### src/rtl/axil_arb_pkg.sv
// Shared types and constants for the AXI4-Lite request arbiter.
package axil_arb_pkg;

  typedef enum logic [2:0] {
    IDLE    = 3'd0,
    WR      = 3'd1,
    WR_RESP = 3'd2,
    RD      = 3'd3,
    RD_DATA = 3'd4,
    DONE    = 3'd5
  } arb_state_e;

  localparam int RESP_OKAY = 0;
  localparam int ERR_CNT_W = 16;

endpackage

### src/rtl/axil_req_arbiter_rr_arbiter.sv
// Combinational round-robin grant: searches from (last_i + 1) mod NUM_REQ upward.
module rr_arbiter #(
  parameter int NUM_REQ = 2,
  parameter int IDX_W   = $clog2(NUM_REQ)
) (
  input  logic [NUM_REQ-1:0] req_i,
  input  logic [IDX_W-1:0]   last_i,
  output logic [NUM_REQ-1:0] gnt_o,
  output logic [IDX_W-1:0]   gnt_idx_o,
  output logic               any_o
);

  always_comb begin
    int         cand;
    logic [IDX_W-1:0] cidx;
    logic       found;
    cand      = 0;
    cidx      = '0;
    found     = 1'b0;
    gnt_o     = '0;
    gnt_idx_o = '0;
    for (int off = 1; off <= NUM_REQ; off++) begin
      cand = (int'(last_i) + off) % NUM_REQ;
      cidx = IDX_W'(cand);
      if (!found && req_i[cidx]) begin
        found          = 1'b1;
        gnt_o[cidx]    = 1'b1;
        gnt_idx_o      = cidx;
      end
    end
    any_o = |req_i;
  end

endmodule

### src/rtl/axil_req_arbiter.sv
// Round-robin arbiter and single-transaction AXI4-Lite master sequencer.
// Optional saturating error counter is built only when AXIL_ARB_ERR_CNT_EN is defined.
module axil_req_arbiter
  import axil_arb_pkg::*;
#(
  parameter int DATA_WIDTH = 32,
  parameter int ADDR_WIDTH = 8,
  parameter int RESP_WIDTH = 3,
  parameter int NUM_REQ    = 2
) (
  input  logic                            s3_axi_aclk,
  input  logic                            s3_axi_areset,
  input  logic [NUM_REQ-1:0]              req_valid,
  output logic [NUM_REQ-1:0]              req_ready,
  input  logic [NUM_REQ-1:0]              req_write,
  input  logic [NUM_REQ*ADDR_WIDTH-1:0]   req_addr,
  input  logic [NUM_REQ*DATA_WIDTH-1:0]   req_wdata,
  input  logic [NUM_REQ*DATA_WIDTH/8-1:0] req_wstrb,
  output logic [NUM_REQ-1:0]              done,
  output logic [DATA_WIDTH-1:0]           done_rdata,
  output logic [RESP_WIDTH-1:0]           done_resp,
  output logic [ADDR_WIDTH-1:0]           m_axi_awaddr,
  output logic                            m_axi_awvalid,
  input  logic                            m_axi_awready,
  output logic [DATA_WIDTH-1:0]           m_axi_wdata,
  output logic [DATA_WIDTH/8-1:0]         m_axi_wstrb,
  output logic                            m_axi_wvalid,
  input  logic                            m_axi_wready,
  input  logic [RESP_WIDTH-1:0]           m_axi_bresp,
  input  logic                            m_axi_bvalid,
  output logic                            m_axi_bready,
  output logic [ADDR_WIDTH-1:0]           m_axi_araddr,
  output logic                            m_axi_arvalid,
  input  logic                            m_axi_arready,
  input  logic [DATA_WIDTH-1:0]           m_axi_rdata,
  input  logic [RESP_WIDTH-1:0]           m_axi_rresp,
  input  logic                            m_axi_rvalid,
  output logic                            m_axi_rready,
  output logic [ERR_CNT_W-1:0]            err_count,
  output logic [2:0]                      dbg_state_o
);

  localparam int STRB_W = DATA_WIDTH / 8;
  localparam int IDX_W  = $clog2(NUM_REQ);

  // Handshake rule on every channel: a transfer happens on a rising clock edge
  // where valid and ready are both high; valid never waits for ready and the
  // payload stays constant while valid is high.

  arb_state_e              state_q;
  logic [IDX_W-1:0]        last_q;
  logic [NUM_REQ-1:0]      gnt_q;
  logic [IDX_W-1:0]        gidx_q;
  logic [ADDR_WIDTH-1:0]   addr_q;
  logic [DATA_WIDTH-1:0]   wdata_q;
  logic [STRB_W-1:0]       wstrb_q;
  logic                    awvalid_q;
  logic                    wvalid_q;
  logic                    arvalid_q;
  logic                    bready_q;
  logic                    rready_q;
  logic [NUM_REQ-1:0]      done_q;
  logic [DATA_WIDTH-1:0]   done_rdata_q;
  logic [RESP_WIDTH-1:0]   done_resp_q;

  logic [NUM_REQ-1:0]      gnt;
  logic [IDX_W-1:0]        gnt_idx;
  logic                    gnt_any;
  logic                    aw_done;
  logic                    w_done;

  rr_arbiter #(
    .NUM_REQ (NUM_REQ),
    .IDX_W   (IDX_W)
  ) u_rr (
    .req_i     (req_valid),
    .last_i    (last_q),
    .gnt_o     (gnt),
    .gnt_idx_o (gnt_idx),
    .any_o     (gnt_any)
  );

  // The accept pulse must land in the same cycle the grant is decided.
  assign req_ready = (state_q == IDLE) ? gnt : '0;

  // A channel counts as finished once its valid has dropped or is handshaking now.
  assign aw_done = !awvalid_q || m_axi_awready;
  assign w_done  = !wvalid_q  || m_axi_wready;

  always_ff @(posedge s3_axi_aclk or posedge s3_axi_areset) begin
    if (s3_axi_areset) begin
      state_q      <= IDLE;
      last_q       <= IDX_W'(NUM_REQ - 1);
      gnt_q        <= '0;
      gidx_q       <= '0;
      addr_q       <= '0;
      wdata_q      <= '0;
      wstrb_q      <= '0;
      awvalid_q    <= 1'b0;
      wvalid_q     <= 1'b0;
      arvalid_q    <= 1'b0;
      bready_q     <= 1'b0;
      rready_q     <= 1'b0;
      done_q       <= '0;
      done_rdata_q <= '0;
      done_resp_q  <= '0;
    end else begin
      done_q <= '0;
      case (state_q)
        IDLE: begin
          if (gnt_any) begin
            gnt_q   <= gnt;
            gidx_q  <= gnt_idx;
            addr_q  <= req_addr[gnt_idx*ADDR_WIDTH +: ADDR_WIDTH];
            wdata_q <= req_wdata[gnt_idx*DATA_WIDTH +: DATA_WIDTH];
            wstrb_q <= req_wstrb[gnt_idx*STRB_W +: STRB_W];
            if (req_write[gnt_idx]) begin
              awvalid_q <= 1'b1;
              wvalid_q  <= 1'b1;
              state_q   <= WR;
            end else begin
              arvalid_q <= 1'b1;
              state_q   <= RD;
            end
          end
        end
        WR: begin
          if (awvalid_q && m_axi_awready) awvalid_q <= 1'b0;
          if (wvalid_q && m_axi_wready)   wvalid_q  <= 1'b0;
          if (aw_done && w_done) begin
            bready_q <= 1'b1;
            state_q  <= WR_RESP;
          end
        end
        WR_RESP: begin
          if (m_axi_bvalid) begin
            bready_q     <= 1'b0;
            done_resp_q  <= m_axi_bresp;
            done_rdata_q <= '0;
            done_q       <= gnt_q;
            state_q      <= DONE;
          end
        end
        RD: begin
          if (m_axi_arready) begin
            arvalid_q <= 1'b0;
            rready_q  <= 1'b1;
            state_q   <= RD_DATA;
          end
        end
        RD_DATA: begin
          if (m_axi_rvalid) begin
            rready_q     <= 1'b0;
            done_resp_q  <= m_axi_rresp;
            done_rdata_q <= m_axi_rdata;
            done_q       <= gnt_q;
            state_q      <= DONE;
          end
        end
        DONE: begin
          last_q  <= gidx_q;
          state_q <= IDLE;
        end
        default: state_q <= IDLE;
      endcase
    end
  end

`ifdef AXIL_ARB_ERR_CNT_EN
  logic [ERR_CNT_W-1:0] err_cnt_q;

  always_ff @(posedge s3_axi_aclk or posedge s3_axi_areset) begin
    if (s3_axi_areset) begin
      err_cnt_q <= '0;
    end else if (state_q == DONE && done_resp_q != RESP_WIDTH'(RESP_OKAY) && err_cnt_q != '1) begin
      err_cnt_q <= err_cnt_q + 1'b1;
    end
  end

  assign err_count = err_cnt_q;
`else
  assign err_count = '0;
`endif

  assign done          = done_q;
  assign done_rdata    = done_rdata_q;
  assign done_resp     = done_resp_q;
  assign m_axi_awaddr  = addr_q;
  assign m_axi_awvalid = awvalid_q;
  assign m_axi_wdata   = wdata_q;
  assign m_axi_wstrb   = wstrb_q;
  assign m_axi_wvalid  = wvalid_q;
  assign m_axi_bready  = bready_q;
  assign m_axi_araddr  = addr_q;
  assign m_axi_arvalid = arvalid_q;
  assign m_axi_rready  = rready_q;
  assign dbg_state_o   = state_q;

endmodule
### config.mk
export PLATFORM = asap7
export DESIGN_NAME = axil_req_arbiter
export DESIGN_NICKNAME = d
export VERILOG_FILES = /design/src/rtl/axil_arb_pkg.sv /design/src/rtl/axil_req_arbiter_rr_arbiter.sv /design/src/rtl/axil_req_arbiter.sv
export SDC_FILE = /design/constraint.sdc
export NUM_CORES = 1
export LEC_CHECK = 0
export ABC_CLOCK_PERIOD_IN_PS = 320
export BUFFER_PORTS_ARGS = -buffer_cell BUFx4_ASAP7_75t_R
export CORE_ASPECT_RATIO = 1.1
export CORE_MARGIN = 1
export CORE_UTILIZATION = 35
export CORNER = BC
export CTS_BUF_LIST = BUFx4_ASAP7_75t_R BUFx8_ASAP7_75t_R
export CTS_CLUSTER_DIAMETER = 20
export DETAILED_ROUTE_END_ITERATION = 7
export PLACE_DENSITY = 0.63
export SYNTH_ARGS = -nofsm -noshare
export SYNTH_HDL_FRONTEND = slang
export SYNTH_SLANG_ARGS = --single-unit
### constraint.sdc
# times in ps, capacitances in fF
create_clock -name s3_axi_aclk -period 320 [get_ports s3_axi_aclk]
set_clock_uncertainty 20 [all_clocks]
set_input_delay 32 -clock s3_axi_aclk [delete_from_list [all_inputs] [get_ports s3_axi_aclk]]
set_output_delay 32 -clock s3_axi_aclk [all_outputs]
set_load 1 [all_outputs]
==> results of run 1 <==
==> metrics by stage <==
step                hold WS, ps  util, %  power [mW]  worst slack [ps]  std cells
finish                     3.31     53.4        2.39              42.9       1051
global route              0.535     53.4        2.48              32.5       1051
CTS                        1.36     53.4        2.41              39.5       1051
detailed placement         20.7     49.6        2.13              71.3        958
global placement           20.4     49.6        2.12              75.4        958
floorplan                  16.6        -        1.67              27.1        661
==> worst max-delay path by stage <==
| stage | from | end | slack, ps |
|---|---|---|---|
| final | last_q$_DFFE_PP1P_ | req_ready[1] | 43 |
| after global routing | last_q$_DFFE_PP1P_ | req_ready[1] | 32 |
| after global placement | dbg_state_o[2]$_DFFE_PP0P_ | m_axi_wdata[31]$_DFFE_PP0P_ | 75 |
| after detailed placement | dbg_state_o[2]$_DFFE_PP0P_ | done_rdata[22]$_DFFE_PP0P_ | 71 |
| after CTS | last_q$_DFFE_PP1P_ | req_ready[1] | 39 |
| after floorplan | s3_axi_areset | last_q$_DFFE_PP1P_ | 27 |
==> cell usage after synthesis <==
library cell  count
OA211x2           3
AND3x4            1
AO32x1            3
BUFx3            10
AOI221x1          2
AOI21x1           3
NAND2x1           2
BUFx2            41
AO21x2           25
OAI21x1           4
OR3x1            51
NOR2x1            3
OR2x2             5
INVx2             2
BUFx6f            5
NAND3x1           1
AND3x1           37
OA21x2           51
NAND2x2           2
AND2x4            1
TIEHIx1           1
OA22x2            1
INVx4             1
INVx1            92
OAI22x1           1
OR4x1             1
TIELOx1           1
DFFASRHQNx1      92
AO21x1           19
AND2x2           94
==> flip-flops by register name, summed over array words and instances, names as in the netlist, 2 cells and up <==
register and count:
m_axi_araddr 8, dbg_state_o 3, m_axi_wstrb 4, done 2, done_resp 3, gnt_q 2
m_axi_wdata 32, done_rdata 32
==> cell families after synthesis <==
family,after synthesis,share of synthesized area (%)
AND/OR/NAND/NOR,198,24.2
AO/OA/AOI/OAI,112,15.9
other,2,0.120
buffers and inverters,151,12.1
flip-flops,92,47.7
==> metal layers <==
metal / wire, um / track usage [%] / up-vias
M2: 668 / 17.7 / 3209
M4: 201 / 3.59 / 158
M7: 0 / 0 / -
M5: 179 / 5.24 / 2
M1: - / - / 2388
M3: 893 / 16.8 / 445
M6: 0 / 0 / 0
==> area by class of cell <==
type                    count  area (um2)
clock buffers               9       0.919
clock inverters             7        1.12
fillers                  1138        94.9
inverters                  95        4.24
multi-input cells         310        29.3
flip-flops and latches     92        34.9
well taps                 110        3.21
tie cells                 108        4.72
repair buffers            320        30.4
==> what timing repair did <==
action                    4_1_cts  5_1_grt
hold endpoints to repair       58        0
resized for setup               0        0
hold buffers                   77        0
setup buffers                   0        0
==> report_power, final <==
part / switching (mW) / internal, mW / leakage, nW
Sequential: 0.0928 / 0.695 / 10.5
Combinational: 0.553 / 0.792 / 50.3
Clock: 0.171 / 0.0854 / 1.24
==> critical path: cells and delay by family, from the launching register on <==
| family | cells | cell delay [ps] |
|---|---|---|
| buffers and inverters | 1 | 18 |
| DFF | 1 | 58 |
| and+or+nand+nor | 1 | 29 |
| AOI/OAI and AO/OA | 1 | 62 |
==> metrics.txt, run 1 <==
Hold Startpoint req_valid[1]; Antenna Violating Nets Remaining 0; layout cell share with drive strength beyond 1 55.6%; Final min period 277 ps; sequential-to-total area share from yosys stat 47.7%; capturing point of the worst reg2reg path m_axi_wdata[30]$_DFFE_PP0P_; GP Congestion 0.563; setup TNS 0 ps; area growth from synthesis to layout 48.8%; DRC errors left 0; most common cell after layout, fill and taps aside BUFx4; Worst R2R Path Depth 4; I/O pin cnt 252; port bufs 235; Synth area leader DFFASRHQNx1; Startpoint Class register; clock latency on the worst-skew pair 50 ps; hold path depth 5; RSZ-0062 raised after global routing no; Synth warnings 1; WP data arrival 225 ps; total core area 204 um2; RR Startpoint dbg_state_o[2]$_DFFE_PP0P_; GRT overflow 0; Max stage delay on crit path 62 ps; Post-Syn Area 73.1 um2; Worst VDD drop 0.00453 V; flops & latches, synth 92; number of global-route vias before repair 6270; Final Net Count 1073; Die Width 15.8 um; largest net degree at the start of global routing 47; CTS root buffer BUFx4; initial core utilization 35.9%; worst hold-check path type input port to register; hold-critical path endpoint dbg_state_o[1]$_DFFE_PP0P_; dpl cell area 101 um2; Max Transition Viols Final 0; Max-Cap Viols 0; TritonRoute pass-1 iters 4; Pwr per Cell Area 22000 mW/mm2; top cells by area, synth DFFASRHQNx1 48%, AND2x2 11%, OA21x2 7.1%, OR3x1 6.1%, INVx1 5.5%; final instance area 109 um2; Critical Path Slowest Stage Cell OA21x2; post-DP HPWL 1480 um; Final setup viols 0; Critical Path RT 268 ps; R2R Setup Slk 60 ps; status finished clean; fin crit share 86.6%; Row Count 55; ANT cells 0; critical path class register to primary output; H-tree Lvls 3; CTS Buffer Depth 2; Via-to-Cell Ratio 5.90; DIE HEIGHT 17.2 um; area fraction of the dominant cell type after synthesis 47.7%; critical-path cell list OA21x2, AND2x2, BUFx4; Syn Area/Cell 0.132 um2; Highest Clock Rate 3.61 GHz; first-pass GRT wire length 3060 um; WL per Instance 1.85 um; Inserted Clock Buffers 9; Total GRT Usage 8.76%; post-synth cell types 30; vias post-DR 6202; most frequent cells in the layout 244 x BUFx4, 94 x AND2x2, 92 x DFFASRHQNx1, 92 x TIEHIx1, 91 x INVx1; critical path capture point type primary output; Max-slew headroom 54.7%; CTS sink count 92; drt first-iter violations 142; Pleak 62.1 nW; Die Footprint 271 um2; Final Hold Fails 0; Reg clk slew, reported paths 22 ps; Max Fanout on Critical Path 46; TritonCTS clock tree built; Syn Inst Count 555; total wire length 1940 um; Worst Tran Pin Value 145 ps
(Power assumes the default switching activity.)
==> run 2: changes to the inputs <==
ABC_CLOCK_PERIOD_IN_PS = not set   (was 320)
REMOVE_ABC_BUFFERS = 1   (was not set)
SETUP_SLACK_MARGIN = 5.0   (was not set)
==> run 2 against run 1 <==
  * Setup slack better by 0.68 ps
  * Combinational power about the same
  * Sequential power about the same
  * Core utilization down 0.27 points
  * Register-to-register slack better by 2 ps
  * Cell area down 0.51%
  * Largest power group unchanged
==> metrics.txt, run 2 (synthesis gave the netlist of run 1 again) <==
M2 usage 19.9%; area growth from synthesis to layout 48.0%; total wire length 2000 um; Worst Tran Pin Value 125 ps; Final min period 276 ps; Pwr per Cell Area 21900 mW/mm2; R2R Setup Slk 63 ps; Reg clk slew, reported paths 22 ps; Worst VDD drop 0.00422 V; Max Transition Viols Final 0; hold path depth 4; Post-CTS Setup Inserts 0; CTS Buffer Depth 2; TritonRoute pass-1 iters 4; Inserted Clock Buffers 9; Max Fanout on Critical Path 46; vias post-DR 6255; DRC errors left 0; GRT overflow 0; WL per Instance 1.90 um; TritonCTS clock tree built; Setup WS pre-CTS 69.4 ps; M4 usage 6.14%; Final setup viols 0; post-DP HPWL 1510 um; critical path capture point type primary output; CTS root buffer BUFx4; CTS sink count 92; P_int 1.56 mW; Design Power 2.37 mW; combinational share of power 57.1%; fin crit share 86.4%; RSZ-0062 raised after global routing no; Sw Pwr 0.808 mW; clock power share 9.8%; WP data arrival 224 ps; Final Net Count 1072; DIE HEIGHT 17.2 um; Total GRT Usage 8.99%; Worst R2R Path Depth 5; Max-slew headroom 61.1%; Highest Clock Rate 3.62 GHz; final setup margin 43.5 ps; hold_buf cts 71; sw frac 34.1%; total core area 204 um2; Hold Startpoint m_axi_rvalid; PostCTS Resize Cnt 0; Final Hold Fails 0; Startpoint Class register; I/O pin cnt 252; drt first-iter violations 131; Row Count 55; Max-Cap Viols 0; Die Footprint 271 um2; most common cell after layout, fill and taps aside BUFx4; setup TNS 0 ps; M3 Track Usage GR 15.6%; hold-critical path endpoint m_axi_rready$_DFFE_PP0P_; initial core utilization 35.9%; Critical Path RT 268 ps; Antenna Violating Nets Remaining 0; sequential share of power 33.1%; ANT cells 0; number of global-route vias before repair 6150; H-tree Lvls 3; RR Startpoint dbg_state_o[2]$_DFFE_PP0P_; largest net degree at the start of global routing 47; GP Congestion 0.563; Die Width 15.8 um; Via-to-Cell Ratio 5.96; critical path class register to primary output; status finished clean; Pleak 62.0 nW; port bufs 235; layout cell share with drive strength beyond 1 55.5%; most frequent cells in the layout 244 x BUFx4, 94 x AND2x2, 92 x DFFASRHQNx1, 92 x TIEHIx1, 91 x INVx1; grt peak-use layer M2; capturing point of the worst reg2reg path done_rdata[17]$_DFFE_PP0P_; worst hold-check path type input port to register; clock latency on the worst-skew pair 49 ps; first-pass GRT wire length 3150 um
==> run 2: changes by cell type in the layout (fill, tap and decap cells not counted), sizes merged <==
cell,change
BUF,-1
CKINVDC,-2
INV,+2
==> run 2: power groups by stage <==
| stage | Combinational [mW] | Sequential, mW | Clock, mW |
|---|---|---|---|
| CTS | 1.36 | 0.787 | 0.237 |
| finish | 1.35 | 0.786 | 0.233 |
| floorplan | 0.786 | 0.799 | 0 |
| global route | 1.42 | 0.795 | 0.250 |
| detailed placement | 1.33 | 0.800 | 0 |
| global placement | 1.33 | 0.798 | 0 |
==> run 2: metrics by stage <==
| step | util (%) | hold slack, ps | instance area, um2 | cells |
|---|---|---|---|---|
| finish | 53.1 | 2.25 | 108 | 1050 |
| global route | 53.1 | 0.168 | 108 | 1050 |
| CTS | 53.0 | 0.0722 | 108 | 1046 |
| detailed placement | 49.7 | 21.7 | 101 | 959 |
| global placement | 49.7 | 20.5 | 101 | 959 |
| floorplan | - | 16.6 | 73.2 | 605 |
==> run 2: layer usage <==
metal | share of wire [%] | wire length, um | vias up
M3 | 42 | 831 | 504
M6 | 0 | 0 | 0
M4 | 17 | 349 | 98
M1 | - | - | 2386
M2 | 36 | 719 | 3265
M7 | 0 | 0 | -
M5 | 4.8 | 95 | 2
==> run 2: worst max path at each step <==
| stage | startpoint | to | slack [ps] | cells after the start |
|---|---|---|---|---|
| after floorplan | s3_axi_areset | last_q$_DFFE_PP1P_ | 27 | 1 |
| after global placement | dbg_state_o[2]$_DFFE_PP0P_ | done_rdata[23]$_DFFE_PP0P_ | 74 | 5 |
| after detailed placement | dbg_state_o[2]$_DFFE_PP0P_ | done_rdata[12]$_DFFE_PP0P_ | 69 | 5 |
| after CTS | last_q$_DFFE_PP1P_ | req_ready[1] | 38 | 3 |
| after global routing | last_q$_DFFE_PP1P_ | req_ready[1] | 34 | 3 |
| final | last_q$_DFFE_PP1P_ | req_ready[1] | 44 | 3 |
==> run 2: final cells by class <==
cell class / instances / area, um2
fillers: 1119 / 95.5
flip-flops and latches: 92 / 34.9
repair buffers: 319 / 30.4
multi-input cells: 310 / 29.3
tie cells: 108 / 4.72
inverters: 95 / 4.24
well taps: 110 / 3.21
clock buffers: 9 / 0.919
clock inverters: 7 / 0.510
==> run 2: critical path, stage by stage, from the launching register on <==
cell         delay [ps]
DFFASRHQNx1          59
OA21x2               65
AND2x2               29
BUFx4                19
==> run 3: changes to the inputs <==
CORE_ASPECT_RATIO = not set   (was 1.1)
SKIP_CTS_REPAIR_TIMING = 1   (was not set)
==> run 3 against run 2 <==
  * Maximum frequency decreased by 5.6%
  * Critical path depth increased by 1
  * Core utilization decreased by 0.88 points
  * Sequential cell count unchanged
  * Setup slack got worse by 16 ps
  * Via count about the same
  * Sequential power about the same
  * Final cell count decreased by 1.0%
  * Hold slack got worse by 0.47 ps
  * Register-to-register slack got worse by 5 ps
  * Clock-buffer cell count increased by 3
  * Routed wire length decreased by 0.75%
  * Critical endpoint unchanged
==> metrics.txt, run 3 (synthesis gave the netlist of run 1 again) <==
first-pass GRT wire length 2910 um; Total GRT Usage 8.57%; layout cell share with drive strength beyond 1 55.2%; port bufs 235; Row Count 53; area growth from synthesis to layout 47.5%; WP data arrival 241 ps; GRT overflow 0; Worst Tran Pin Value 135 ps; Worst Setup SP dbg_state_o[2]$_DFFE_PP0P_; capturing point of the worst reg2reg path done_rdata[0]$_DFFE_PP0P_; Final min period 293 ps; Inserted Clock Buffers 9; worst hold-check path type input port to register; Die Footprint 271 um2; setup TNS 0 ps; Worst VDD drop 0.00446 V; Reg clk slew, reported paths 20 ps; I/O pin cnt 252; CTS Buffer Depth 2; initial core utilization 35.4%; Pleak 62.0 nW; H-tree Lvls 3; Max-Cap Viols 0; DRC errors left 0; Max Transition Viols Final 0; fin crit share 91.5%; TritonCTS clock tree built; critical path class register to primary output; CTS root buffer BUFx4; clock latency on the worst-skew pair 48 ps; Pwr per Cell Area 22200 mW/mm2; M2 usage 20.2%; Startpoint Class register; Worst R2R Path Depth 5; CTS sink count 92; most frequent cells in the layout 246 x BUFx4, 94 x AND2x2, 92 x DFFASRHQNx1, 92 x TIEHIx1, 91 x INVx1; RR Startpoint dbg_state_o[2]$_DFFE_PP0P_; number of global-route vias before repair 5476; WL per Instance 1.91 um; status finished clean; Max-slew headroom 58.0%; drt first-iter violations 54; hold path depth 4; total core area 206 um2; TritonRoute pass-1 iters 3; most common cell after layout, fill and taps aside BUFx4; R2R Setup Slk 58 ps; hold-critical path endpoint done_rdata[14]$_DFFE_PP0P_; DIE HEIGHT 16.5 um; Max Fanout on Critical Path 13; Final setup viols 0; M3 Track Usage GR 13.5%; RSZ-0062 raised after global routing no; critical path capture point type primary output; fill count 1103; Antenna Violating Nets Remaining 0; Die Width 16.5 um; Multi-input gate area 29.3 um2; Final Net Count 1065; Via-to-Cell Ratio 6.01; Critical Path RT 268 ps; M4 usage 6.61%; vias post-DR 6249; GP Congestion 0.571; Hold Startpoint m_axi_rdata[14]; register area 34.9 um2; Highest Clock Rate 3.42 GHz; total wire length 1980 um; grt peak-use layer M2; fin util 52.3%; largest net degree at the start of global routing 47; ANT cells 0; post-DP HPWL 1450 um; Final Hold Fails 0
-- run 3: cell types whose count changed in the layout (fill, tap and decap cells not counted) --
cell,previous run,this run
BUFx2,75,68
BUFx3,6,5
BUFx6f,3,4
BUFx4,244,246
BUFx8,0,1
INVx2,7,5
INVx3,1,0
INVx4,1,3
INVx5,2,0
-- run 3: final cells by class --
cell class	count	area share (%)
multi-input cells	310	27.2
tie cells	108	4.38
flip-flops and latches	92	32.3
clock inverters	4	0.270
repair buffers	312	27.8
inverters	95	3.94
clock buffers	12	1.20
well taps	106	2.87
-- run 3: routing by layer --
layer	vias up	part of all wire, %	wire (um)
M7	-	0	0
M6	0	0	0
M5	0	3.9	78
M4	100	18	347
M3	461	40	795
M2	3316	38	759
M1	2372	-	-
-- run 3: worst max-delay path by stage --
| stage | slack (ps) | cells after the start | endpoint |
|---|---|---|---|
| 6_report | 27 | 4 | req_ready[1] |
| 3_5_place_dp | 69 | 5 | done_rdata[15]$_DFFE_PP0P_ |
| 2_1_floorplan | 27 | 1 | last_q$_DFFE_PP1P_ |
| 3_3_place_gp | 72 | 5 | done_rdata[15]$_DFFE_PP0P_ |
| 5_1_grt | 21 | 4 | req_ready[1] |
| 4_1_cts | 27 | 4 | req_ready[1] |
-- run 3: where the power goes --
part           total, mW  switching, mW  internal, mW
Sequential         0.785         0.0899         0.695
Clock              0.249          0.147         0.102
Combinational       1.35          0.562         0.792
-- run 3: metrics by stage --
step / hold slack, ps / area [um2] / setup WS [ps] / power [mW] / instances
floorplan: 16.6 / 73.2 / 27.1 / 1.59 / 605
global placement: 21.4 / 101 / 72.2 / 2.13 / 955
global route: 0.0696 / 108 / 20.6 / 2.48 / 1039
finish: 1.78 / 108 / 27.3 / 2.39 / 1039
CTS: -21.6 / 103 / 26.5 / 2.39 / 971
detailed placement: 21.0 / 101 / 69.5 / 2.14 / 955
-- run 3: critical path, cell delays in order (launching register included) --
cell and delay [ps]:
DFFASRHQNx1 79, AND3x4 37, AND2x2 29, AND2x2 25
BUFx4 20
